--- src/rtl/rv32_types.sv ---
// Shared types for the rv32 decode hazard unit: register ids, in-flight entries
// and the bypass select encoding (0 = register file, k+1 = stage k, DEPTH+1 = completion bus).
package rv32_types;

  localparam int REG_ID_W = 5;
  localparam int STAGE_W  = 4;

  typedef logic [REG_ID_W-1:0] rv_reg_id_t;
  typedef logic [STAGE_W-1:0]  rv_stage_t;

  typedef struct packed {
    logic       valid;
    rv_reg_id_t rd;
    rv_stage_t  ready_stage;
  } inflight_entry_t;

  localparam int NO_BYPASS = 0;

  // Select width depends on the bypass depth, so the "type" is a width function.
  function automatic int bypass_width(input int depth);
    return $clog2(depth + 2);
  endfunction

  function automatic int stage_sel(input int k);
    return k + 1;
  endfunction

  function automatic int complete_sel(input int depth);
    return depth + 1;
  endfunction

endpackage

--- src/rtl/rv32_hdu_inflight_shift.sv ---
// Post-decode in-flight writer tracking: a shift register of BYPASS_DEPTH entries
// plus a per-source youngest-match search returning {hit, k, ready}.
module rv32_hdu_inflight_shift
  import rv32_types::*;
#(
  parameter int NUM_RS       = 2,
  parameter int BYPASS_DEPTH = 2,
  parameter int KW           = 1
) (
  input  logic                       clk,
  input  logic                       rst,
  input  logic                       advance,
  input  inflight_entry_t            stage0_entry,
  input  logic [NUM_RS*REG_ID_W-1:0] rs,
  output logic [NUM_RS-1:0]          hit,
  output logic [NUM_RS*KW-1:0]       k,
  output logic [NUM_RS-1:0]          ready
);

  inflight_entry_t entries [BYPASS_DEPTH];

  always_ff @(posedge clk) begin
    if (rst) begin
      for (int s = 0; s < BYPASS_DEPTH; s++) entries[s] <= '0;
    end else if (advance) begin
      entries[0] <= stage0_entry;
      for (int s = 1; s < BYPASS_DEPTH; s++) entries[s] <= entries[s-1];
    end
  end

  // Scan oldest to youngest so the lowest matching stage is the one left standing.
  always_comb begin
    hit   = '0;
    k     = '0;
    ready = '0;
    for (int i = 0; i < NUM_RS; i++) begin
      for (int s = BYPASS_DEPTH - 1; s >= 0; s--) begin
        if (entries[s].valid && entries[s].rd == rs[i*REG_ID_W +: REG_ID_W]) begin
          hit[i]          = 1'b1;
          k[i*KW +: KW]   = KW'(s);
          ready[i]        = (s >= int'(entries[s].ready_stage));
        end
      end
    end
  end

endmodule

--- src/rtl/rv32_scoreboard_hazard_unit.sv ---
// Decode-stage hazard unit: in-flight bypass selection, long-op busy scoreboard and stall.
// Optional RV32_HDU_COMPLETE_BYPASS_EN forwards the long-unit completion bus to waiting sources.
module rv32_scoreboard_hazard_unit
  import rv32_types::*;
#(
  parameter int NUM_RS           = 2,
  parameter int BYPASS_DEPTH     = 2,
  parameter int LOAD_READY_STAGE = 1,
  parameter int LONG_MAX         = 4
) (
  input  logic                                       clk,
  input  logic                                       rst,
  input  logic                                       advance,
  input  logic                                       flush,
  input  logic                                       issue_valid,
  input  logic [NUM_RS-1:0]                          issue_use_rs,
  input  logic [NUM_RS*5-1:0]                        issue_rs,
  input  logic [4:0]                                 issue_rd,
  input  logic                                       issue_wb,
  input  logic                                       issue_is_load,
  input  logic                                       issue_is_long,
  input  logic                                       complete_valid,
  input  logic [4:0]                                 complete_rd,
  output logic                                       stall,
  output logic [NUM_RS*$clog2(BYPASS_DEPTH+2)-1:0]   bypass_rs,
  output logic [$clog2(LONG_MAX+1)-1:0]              long_pending
);

  localparam int BW = bypass_width(BYPASS_DEPTH);
  localparam int PW = $clog2(LONG_MAX + 1);
  localparam int KW = (BYPASS_DEPTH > 1) ? $clog2(BYPASS_DEPTH) : 1;
  localparam logic [BW-1:0] SEL_COMPLETE = BW'(complete_sel(BYPASS_DEPTH));

  logic [31:0]          long_busy;
  logic [31:0]          busy_next;
  logic [NUM_RS-1:0]    src_hit;
  logic [NUM_RS-1:0]    src_ready;
  logic [NUM_RS-1:0]    src_stall;
  logic [NUM_RS*KW-1:0] src_k;
  logic                 accepted;
  logic                 waw;
  logic                 long_full;
  logic                 long_inc;
  logic                 long_dec;
  logic                 cpl_match;
  rv_reg_id_t           rs_cur;
  inflight_entry_t      stage0_entry;

  rv32_hdu_inflight_shift #(
    .NUM_RS       (NUM_RS),
    .BYPASS_DEPTH (BYPASS_DEPTH),
    .KW           (KW)
  ) u_inflight (
    .clk          (clk),
    .rst          (rst),
    .advance      (advance),
    .stage0_entry (stage0_entry),
    .rs           (issue_rs),
    .hit          (src_hit),
    .k            (src_k),
    .ready        (src_ready)
  );

  // Long ops never enter the shift register; their result arrives via the completion port.
  always_comb begin
    stage0_entry.valid       = accepted & issue_wb & (issue_rd != '0) & ~issue_is_long;
    stage0_entry.rd          = issue_rd;
    stage0_entry.ready_stage = issue_is_load ? rv_stage_t'(LOAD_READY_STAGE) : '0;
  end

  // The scoreboard takes precedence over any in-flight match for the same register.
  always_comb begin
    src_stall = '0;
    bypass_rs = '0;
    rs_cur    = '0;
    cpl_match = 1'b0;
    if (!rst) begin
      for (int i = 0; i < NUM_RS; i++) begin
        rs_cur = issue_rs[i*5 +: 5];
`ifdef RV32_HDU_COMPLETE_BYPASS_EN
        cpl_match = complete_valid && (complete_rd == rs_cur);
`else
        cpl_match = 1'b0;
`endif
        if (issue_use_rs[i] && rs_cur != '0) begin
          if (long_busy[rs_cur]) begin
            if (cpl_match) bypass_rs[i*BW +: BW] = SEL_COMPLETE;
            else           src_stall[i] = 1'b1;
          end else if (src_hit[i]) begin
            if (src_ready[i]) bypass_rs[i*BW +: BW] = BW'(stage_sel(int'(src_k[i*KW +: KW])));
            else              src_stall[i] = 1'b1;
          end
        end
      end
    end
  end

  always_comb begin
    waw       = issue_wb & (issue_rd != '0) & long_busy[issue_rd];
    long_full = issue_is_long & (long_pending == PW'(LONG_MAX));
    stall     = issue_valid & ~rst & ((|src_stall) | waw | long_full);
    accepted  = issue_valid & ~stall & ~flush & advance;
    long_inc  = accepted & issue_is_long;
    long_dec  = complete_valid & (long_pending != '0);
  end

  // Clear first, then set, so a same-cycle issue to the completing register stays busy.
  always_comb begin
    busy_next = long_busy;
    if (complete_valid) busy_next[complete_rd] = 1'b0;
    if (accepted && issue_is_long && issue_wb && issue_rd != '0) busy_next[issue_rd] = 1'b1;
  end

  always_ff @(posedge clk) begin
    if (rst) begin
      long_busy    <= '0;
      long_pending <= '0;
    end else begin
      long_busy <= busy_next;
      if (long_inc && !long_dec)      long_pending <= long_pending + PW'(1);
      else if (!long_inc && long_dec) long_pending <= long_pending - PW'(1);
    end
  end

endmodule

--- config.mk ---
export PLATFORM = asap7
export DESIGN_NAME = rv32_scoreboard_hazard_unit
export DESIGN_NICKNAME = d
export VERILOG_FILES = /design/src/rtl/rv32_types.sv /design/src/rtl/rv32_hdu_inflight_shift.sv /design/src/rtl/rv32_scoreboard_hazard_unit.sv
export SDC_FILE = /design/constraint.sdc
export NUM_CORES = 1
export LEC_CHECK = 0
export BUFFER_PORTS_ARGS = -buffer_cell BUFx2_ASAP7_75t_R
export CELL_PAD_IN_SITES_DETAIL_PLACEMENT = 0
export CELL_PAD_IN_SITES_GLOBAL_PLACEMENT = 1
export CORE_MARGIN = 1.2
export CORE_UTILIZATION = 35
export CORNER = WC
export CTS_BUF_LIST = BUFx2_ASAP7_75t_R BUFx4_ASAP7_75t_R BUFx8_ASAP7_75t_R
export CTS_CLUSTER_DIAMETER = 40
export DETAILED_ROUTE_END_ITERATION = 6
export GPL_ROUTABILITY_DRIVEN = 1
export GPL_TIMING_DRIVEN = 1
export HOLD_SLACK_MARGIN = 10.0
export PLACE_DENSITY_LB_ADDON = 0.1
export SLEW_MARGIN = 10
export SYNTH_ARGS = -nofsm -noshare
export SYNTH_HDL_FRONTEND = slang
export SYNTH_HIERARCHICAL = 1
export SYNTH_MINIMUM_KEEP_SIZE = 0
export SYNTH_SLANG_ARGS = --single-unit
--- constraint.sdc ---
# times in ps, capacitances in fF
create_clock -name clk -period 922 [get_ports clk]
set_input_delay 46.1 -clock clk [delete_from_list [all_inputs] [get_ports clk]]
set_output_delay 46.1 -clock clk [all_outputs]
set_load 5 [all_outputs]
==> results by group, run 1 <==
Placed design
  • Post-detail-place hpwl: about 1200 um
  • IO buf count: 38
  • Dpl cell area: roughly 66 sq um
  • RePlAce Congestion: 0.5489

Timing
  • Final min period: roughly 780 ps
  • Maximum clock frequency: roughly 1.3 GHz
  • RSZ-0062 raised after global routing: false
  • Setup TNS: 0 ps
  • Max Slew Vio Count: 0
  • Final period utilization: 84.20%
  • Setup violators final: 0
  • Slew margin rel.: 31.23%
  • Clock Skews: a little over 7 ps
  • Hold Fails Final Rpt: 0
  • Worst slew pin tran: around 220 ps

Hold path
  • Hold Path Stages: 2
  • Hold/Removal Path Class: input pin to flip-flop

Route
  • Pre-antenna DRT Iters: 4
  • WL final: about 1600 um
  • Via-per-instance ratio: ~7.5
  • Initial DRC count: 150
  • Final ANT Viol Nets: 0
  • Routed len/inst: roughly 2.4 um
  • DR DRC count: 0
  • Routed vias: between 4k and 5k

Layout
  • Syn-to-layout area delta: 3.114%
  • Fin area: ~67 sq um
  • N_diodes: 0
  • Commonest non-fill, non-tap cell in the layout: NAND2x1
  • Final net count: 600
  • Most frequent cells in the layout: NAND2x1, INVx1, DFFHQNx1
  • Ratio of cells with drive above 1 in the final layout: between 20 and 30%

Setup path
  • Crit Path Max Fanout: 31
  • CP Depth: 12
  • CP top delay family: simple AND/OR/NAND/NOR gates
  • Buf/Inv on CP: 1
  • R2r setup slk: 146 ps
  • Crit. End Element: flip-flop
  • Worst setup SP type: flip-flop
  • CP Class: flip-flop to flip-flop
  • Cells along the critical path: XOR2x2 -> AND2x2 -> AND4x1 -> AO31x2 -> INVx1 -> AND2x2 -> OR3x1 -> OA221x2 -> OR5x1 -> AO211x2 -> OR4x1 -> AOI21x1
  • CP peak stage delay: 118 ps
  • Worst r2r path cells: 12
  • CP dominant cell by count: AND2x2
  • Worst path slowest cell: DFFHQNx1
  • WP data arrival: ~840 ps
  • Critical Path RT: about 980 ps

Power
  • Peak supply drop: approximately 0.6 mV
  • Pwr Density: approximately 1700 mW/mm^2
  • Pleak: ~770 nW

Logic synthesis
  • Syn Inst Count: approximately 570
  • Asr flop ratio synth: 0%
  • Synth cell types: 40
  • Syn Std Cell Area: around 65 sq um
  • Yosys reg bits: 54
  • Sequential element share of the synthesized area: 24.20%
  • Ys flop type: DFFHQNx1
  • Synth Warn #: 33
  • Post-Syn Area per Cell: about 0.11 sq um

Die
  • Die width: 16.04 um
  • Die Area: between 200 and 300 sq um
  • Std-Cell Core Area: between 150 and 200 sq um
  • I/O pin count: 39
  • Die Y: ~16 um
  • # rows: approximately 50
  • Initial core utilization: ~36%

Global route
  • Grt peak-use layer: M2
  • M4 GRT Util: ~1.7%
  • M2 Resource Use GR: roughly 20%
  • Grt total ovfl: 0
  • GRT Resource Usage Total: roughly 7.5%
  • GR Layer Usage M3: a little over an eighth
  • Largest net degree at the start of global routing: 34
  • First-pass GRT wire length: between 2000 and 2500 um
  • Vias in the first global route: 4385

CTS
  • Htree depth: 2
  • Clock transition at path regs: 43 ps
  • Clock buffer depth: 2
  • Postcts setup bufs: 0
  • Root Buffer: BUFx4
  • Resized cells post-CTS: 0
  • Hold buffers post-CTS: 1
  • Inserted Clock Buffers: 5
  • CTS tree: built
  • CTS sink count: 54
  • Clk Latency, worst-skew pair: 88 ps

Outcome
  • Status: finished clean

Job
  • Number of max-cap violations: 0
==> area by class of cell <==
class | count | area, sq um
tie cells | 3 | 0.1312
clock inverters | 1 | 0.07290
multi-input cells | 399 | 41.73
clock buffers | 6 | 0.6853
inverters | 64 | 2.814
well taps | 98 | 2.858
flip-flops and latches | 54 | 15.75
repair buffers | 42 | 3.062
fillers | 909 | 112.2
==> where the power goes <==
group | internal, mW | total [mW] | switching [mW]
Clock | 0.0110 | 0.0280 | 0.0170
Combinational | 0.0124 | 0.0285 | 0.0155
Sequential | 0.0556 | 0.0575 | 0.00176
==> worst paths after layout <==
check                           start                        to
max reg2reg  u_inflight/entries[0][5]             long_busy[14]
min                       issue_rd[3]  u_inflight/entries[0][7]
min reg2reg              long_busy[0]              long_busy[0]
max          u_inflight/entries[0][5]             long_busy[14]
==> cells in the mapped netlist, drive strengths merged, types with 9 or more instances <==
cell type | number | area [sq um]
NAND2 | 67 | 5.861
INV | 64 | 2.814
BUF | 54 | 4.739
DFFHQN | 54 | 15.75
AO21 | 51 | 4.476
OA211 | 44 | 5.132
OR3 | 38 | 3.324
AND3 | 33 | 2.887
AOI21 | 33 | 3.849
OA21 | 24 | 2.449
NOR2 | 20 | 1.750
AND2 | 19 | 1.662
XOR2 | 15 | 2.464
AND4 | 9 | 0.9331
==> worst register-to-register path: cells and delay by family (launching register included) <==
kind / cells / stage delay (ps)
xor gates and xnor gates: 1 / 64
buffers and inverters: 1 / 14
and+or+nand+nor: 6 / 347
DFF: 1 / 118
AOI/OAI and AO/OA: 4 / 209
==> logic make-up after synthesis <==
| kind of cell | Yosys count | synth area share (%) |
|---|---|---|
| simple gates | 203 | 28.52 |
| compound gates | 179 | 31.32 |
| buf+inv | 118 | 11.61 |
| flops | 54 | 24.20 |
| xor+xnor | 17 | 4.280 |
| other cells | 1 | 0.06722 |
==> state kept, by name, summed over array words and instances, names as in the netlist <==
register / flops
long_busy: 32
u_inflight/entries: 19
long_pending: 3
==> metrics by stage <==
step                utilization [%]  hold WS (ps)  setup WS (ps)  std cells  power, mW
floorplan                         -         77.60          220.0        574    0.08520
global placement              36.95         89.61          151.6        659    0.08829
detailed placement            36.95         92.54          145.3        659    0.08830
CTS                           37.42         19.92          144.0        667     0.1149
global route                  37.42         18.31          118.4        667     0.1182
finish                        37.42         24.19          145.7        667     0.1140
==> per-layer routing <==
metal,wire [um],part of all wire [%]
M7,0,0
M3,720,45
M5,27,1.7
M6,0,0
M4,129,8.0
M2,729,45
Note: power is estimated with default switching activity, not from simulation.
==> run 2, diff against run 1 <==
==> constraint.sdc (replaced) <==
# times in ps, capacitances in fF
create_clock -name clk -period 792 [get_ports clk]
set_input_delay 39.6 -clock clk [delete_from_list [all_inputs] [get_ports clk]]
set_output_delay 39.6 -clock clk [all_outputs]
set_load 5 [all_outputs]
==> run 2 against run 1 <==
Register-to-register slack worse by 79 ps. Clock skew shrank 1.2 ps. Largest power group unchanged. Critical endpoint is now stall. Final cell count rose by 2.5%. Largest cell class unchanged. Clock power increased by 20%.
==> results by group, run 2 (synthesized netlist as in run 1, its figures left out) <==
Layout
  • Max reg flops: 32
  • Final net count: 616
  • Biggest regs: long_busy (32), u_inflight/entries (19), long_pending (3)
  • Post-route insts no fill: just under 700
  • Most frequent cells in the layout: NAND2x1, INVx1, BUFx2
  • Most flops, register: long_busy
  • N_diodes: 0
  • Syn-to-layout area delta: 5.153%
  • Commonest non-fill, non-tap cell in the layout: NAND2x1
  • Post-layout util: between 30% and 40%
  • Ratio of cells with drive above 1 in the final layout: 30.55%

Global route
  • Grt total ovfl: 0
  • GRT Resource Usage Total: under 10%
  • Vias in the first global route: roughly 4.6k
  • First-pass GRT wire length: 2460 um
  • Largest net degree at the start of global routing: 34

Setup path
  • R2r setup slk: between 60 and 70 ps
  • WP data arrival: just over 700 ps
  • CP Class: flip-flop to output port
  • Crit. End Element: output port
  • Crit Path Max Fanout: 5
  • Reg2reg end: long_busy[15]
  • Origin of the critical flop-to-flop path: u_inflight/entries[0][16]
  • Critical Path RT: 752 ps
  • Worst setup SP type: flip-flop
  • Worst r2r path cells: 12

Timing
  • Maximum clock frequency: 1.316 GHz
  • Hold Fails Final Rpt: 0
  • RSZ-0062 raised after global routing: false
  • Slew margin rel.: 26.77%
  • Setup TNS: 0 ps
  • Max Slew Vio Count: 0
  • Worst slew pin tran: between 200 and 250 ps
  • Worst setup margin: 32.30 ps
  • Final min period: approximately 760 ps
  • Clock Skews: between 5 and 6 ps
  • Final period utilization: 95.92%
  • Setup violators final: 0

Die
  • Std-Cell Core Area: around 180 sq um
  • Die Y: roughly 16 um
  • # rows: 49
  • Die width: between 15 and 20 um
  • Die Area: 257.1 sq um
  • I/O pin count: 39
  • Initial core utilization: a little over a third

Power
  • Peak supply drop: approximately 0.64 mV
  • Pwr Density: 1971 mW/mm^2
  • Pleak: ~790 nW

Hold path
  • Hold/Removal Path Class: input pin to flip-flop
  • Hold EP: u_inflight/entries[0][7]
  • Hold wc startpoint: issue_rd[3]
  • Hold Path Stages: 2

Placed design
  • Post-detail-place hpwl: about 1200 um
  • Pre-CTS setup slack: ~66 ps
  • RePlAce Congestion: between 0.5 and 0.6
  • IO buf count: 38
  • Placed Cells incl. Taps: 669

Route
  • Routed vias: 5043
  • DR DRC count: 0
  • Via-per-instance ratio: between 7 and 8
  • Pre-antenna DRT Iters: 4
  • WL final: about 1600 um
  • Routed len/inst: 2.368 um
  • Final ANT Viol Nets: 0
  • Initial DRC count: 159

CTS
  • Clock buffer depth: 2
  • Clock transition at path regs: 42 ps
  • CTS sink count: between 50 and 60
  • Htree depth: 2
  • CTS tree: built
  • Inserted Clock Buffers: 5
  • Clk Latency, worst-skew pair: roughly 88 ps
  • Root Buffer: BUFx4
  • Resized cells post-CTS: 0

Outcome
  • Status: finished clean

Job
  • Number of max-cap violations: 0
## run 2: cell types whose count changed in the layout (fill, tap and decap cells not counted)
| cell | delta |
|---|---|
| BUFx2 | +14 |
| BUFx3 | +2 |
| BUFx6f | +1 |
| INVx2 | +1 |
| INVx3 | -1 |
## run 2: metrics by stage
step                      hold slack (ps)  total power [mW]  area (sq um)
after floorplan                     71.10           0.09906         65.16
after global placement              96.09            0.1034         67.10
after detailed placement            96.10            0.1035         67.10
after CTS                           16.94            0.1349         68.06
after global routing                13.34            0.1395         68.42
final                               19.51            0.1349         68.42
## run 2: how the worst max path moves through the flow
stage	depth (start not counted)	endpoint	from	slack (ps)
after floorplan	14	long_busy[12]	u_inflight/entries[0][7]	90
after global placement	12	long_busy[15]	u_inflight/entries[0][4]	73
after detailed placement	12	long_busy[14]	u_inflight/entries[0][18]	66
after CTS	12	stall	u_inflight/entries[0][18]	20
after global routing	12	stall	u_inflight/entries[0][16]	1
final	12	stall	u_inflight/entries[0][16]	32
## run 2: repair_timing
action                                  4_1_cts  5_1_grt
setup buffers                                 0        5
endpoints found under the setup margin        0        1
endpoints found under the hold margin         8        0
hold buffers                                  2        0
## run 2: power breakdown
part / internal (mW) / leakage, nW / switching (mW)
logic: 0.0153 / 638 / 0.0190
registers: 0.0647 / 141 / 0.00159
clock network: 0.0135 / 13.2 / 0.0200
total: 0.0935 / 793 / 0.0406
## run 2: worst max-delay path: stages (launching register included)
cell	delay (ps)
DFFHQNx1	100
XOR2x2	60
AND5x2	59
AND2x2	36
AO31x2	32
INVx1	14
AND2x2	32
OR3x1	43
OA221x2	51
OR5x1	84
BUFx2	48
AND3x1	31
BUFx2	42
## run 2: layout make-up
cell class	count	area (sq um)
clock buffer	7	0.7582
clock inverter	1	0.05832
fill	963	110.9
inverter	64	2.814
multi-input combinational	399	41.73
sequential	54	15.75
tap	98	2.858
tie	3	0.1312
timing repair buffer	58	4.330
## run 2: routing by layer
metal / vias up / track usage (%) / part of all wire [%] / wire length, um
M2: 2823 / 19.81 / 49 / 789
M1: 2001 / - / - / -
M5: 0 / 1.503 / 1.7 / 27
M3: 196 / 13.28 / 45 / 722
M7: - / 0 / 0 / 0
M4: 23 / 1.551 / 4.9 / 80
M6: 0 / 0 / 0 / 0
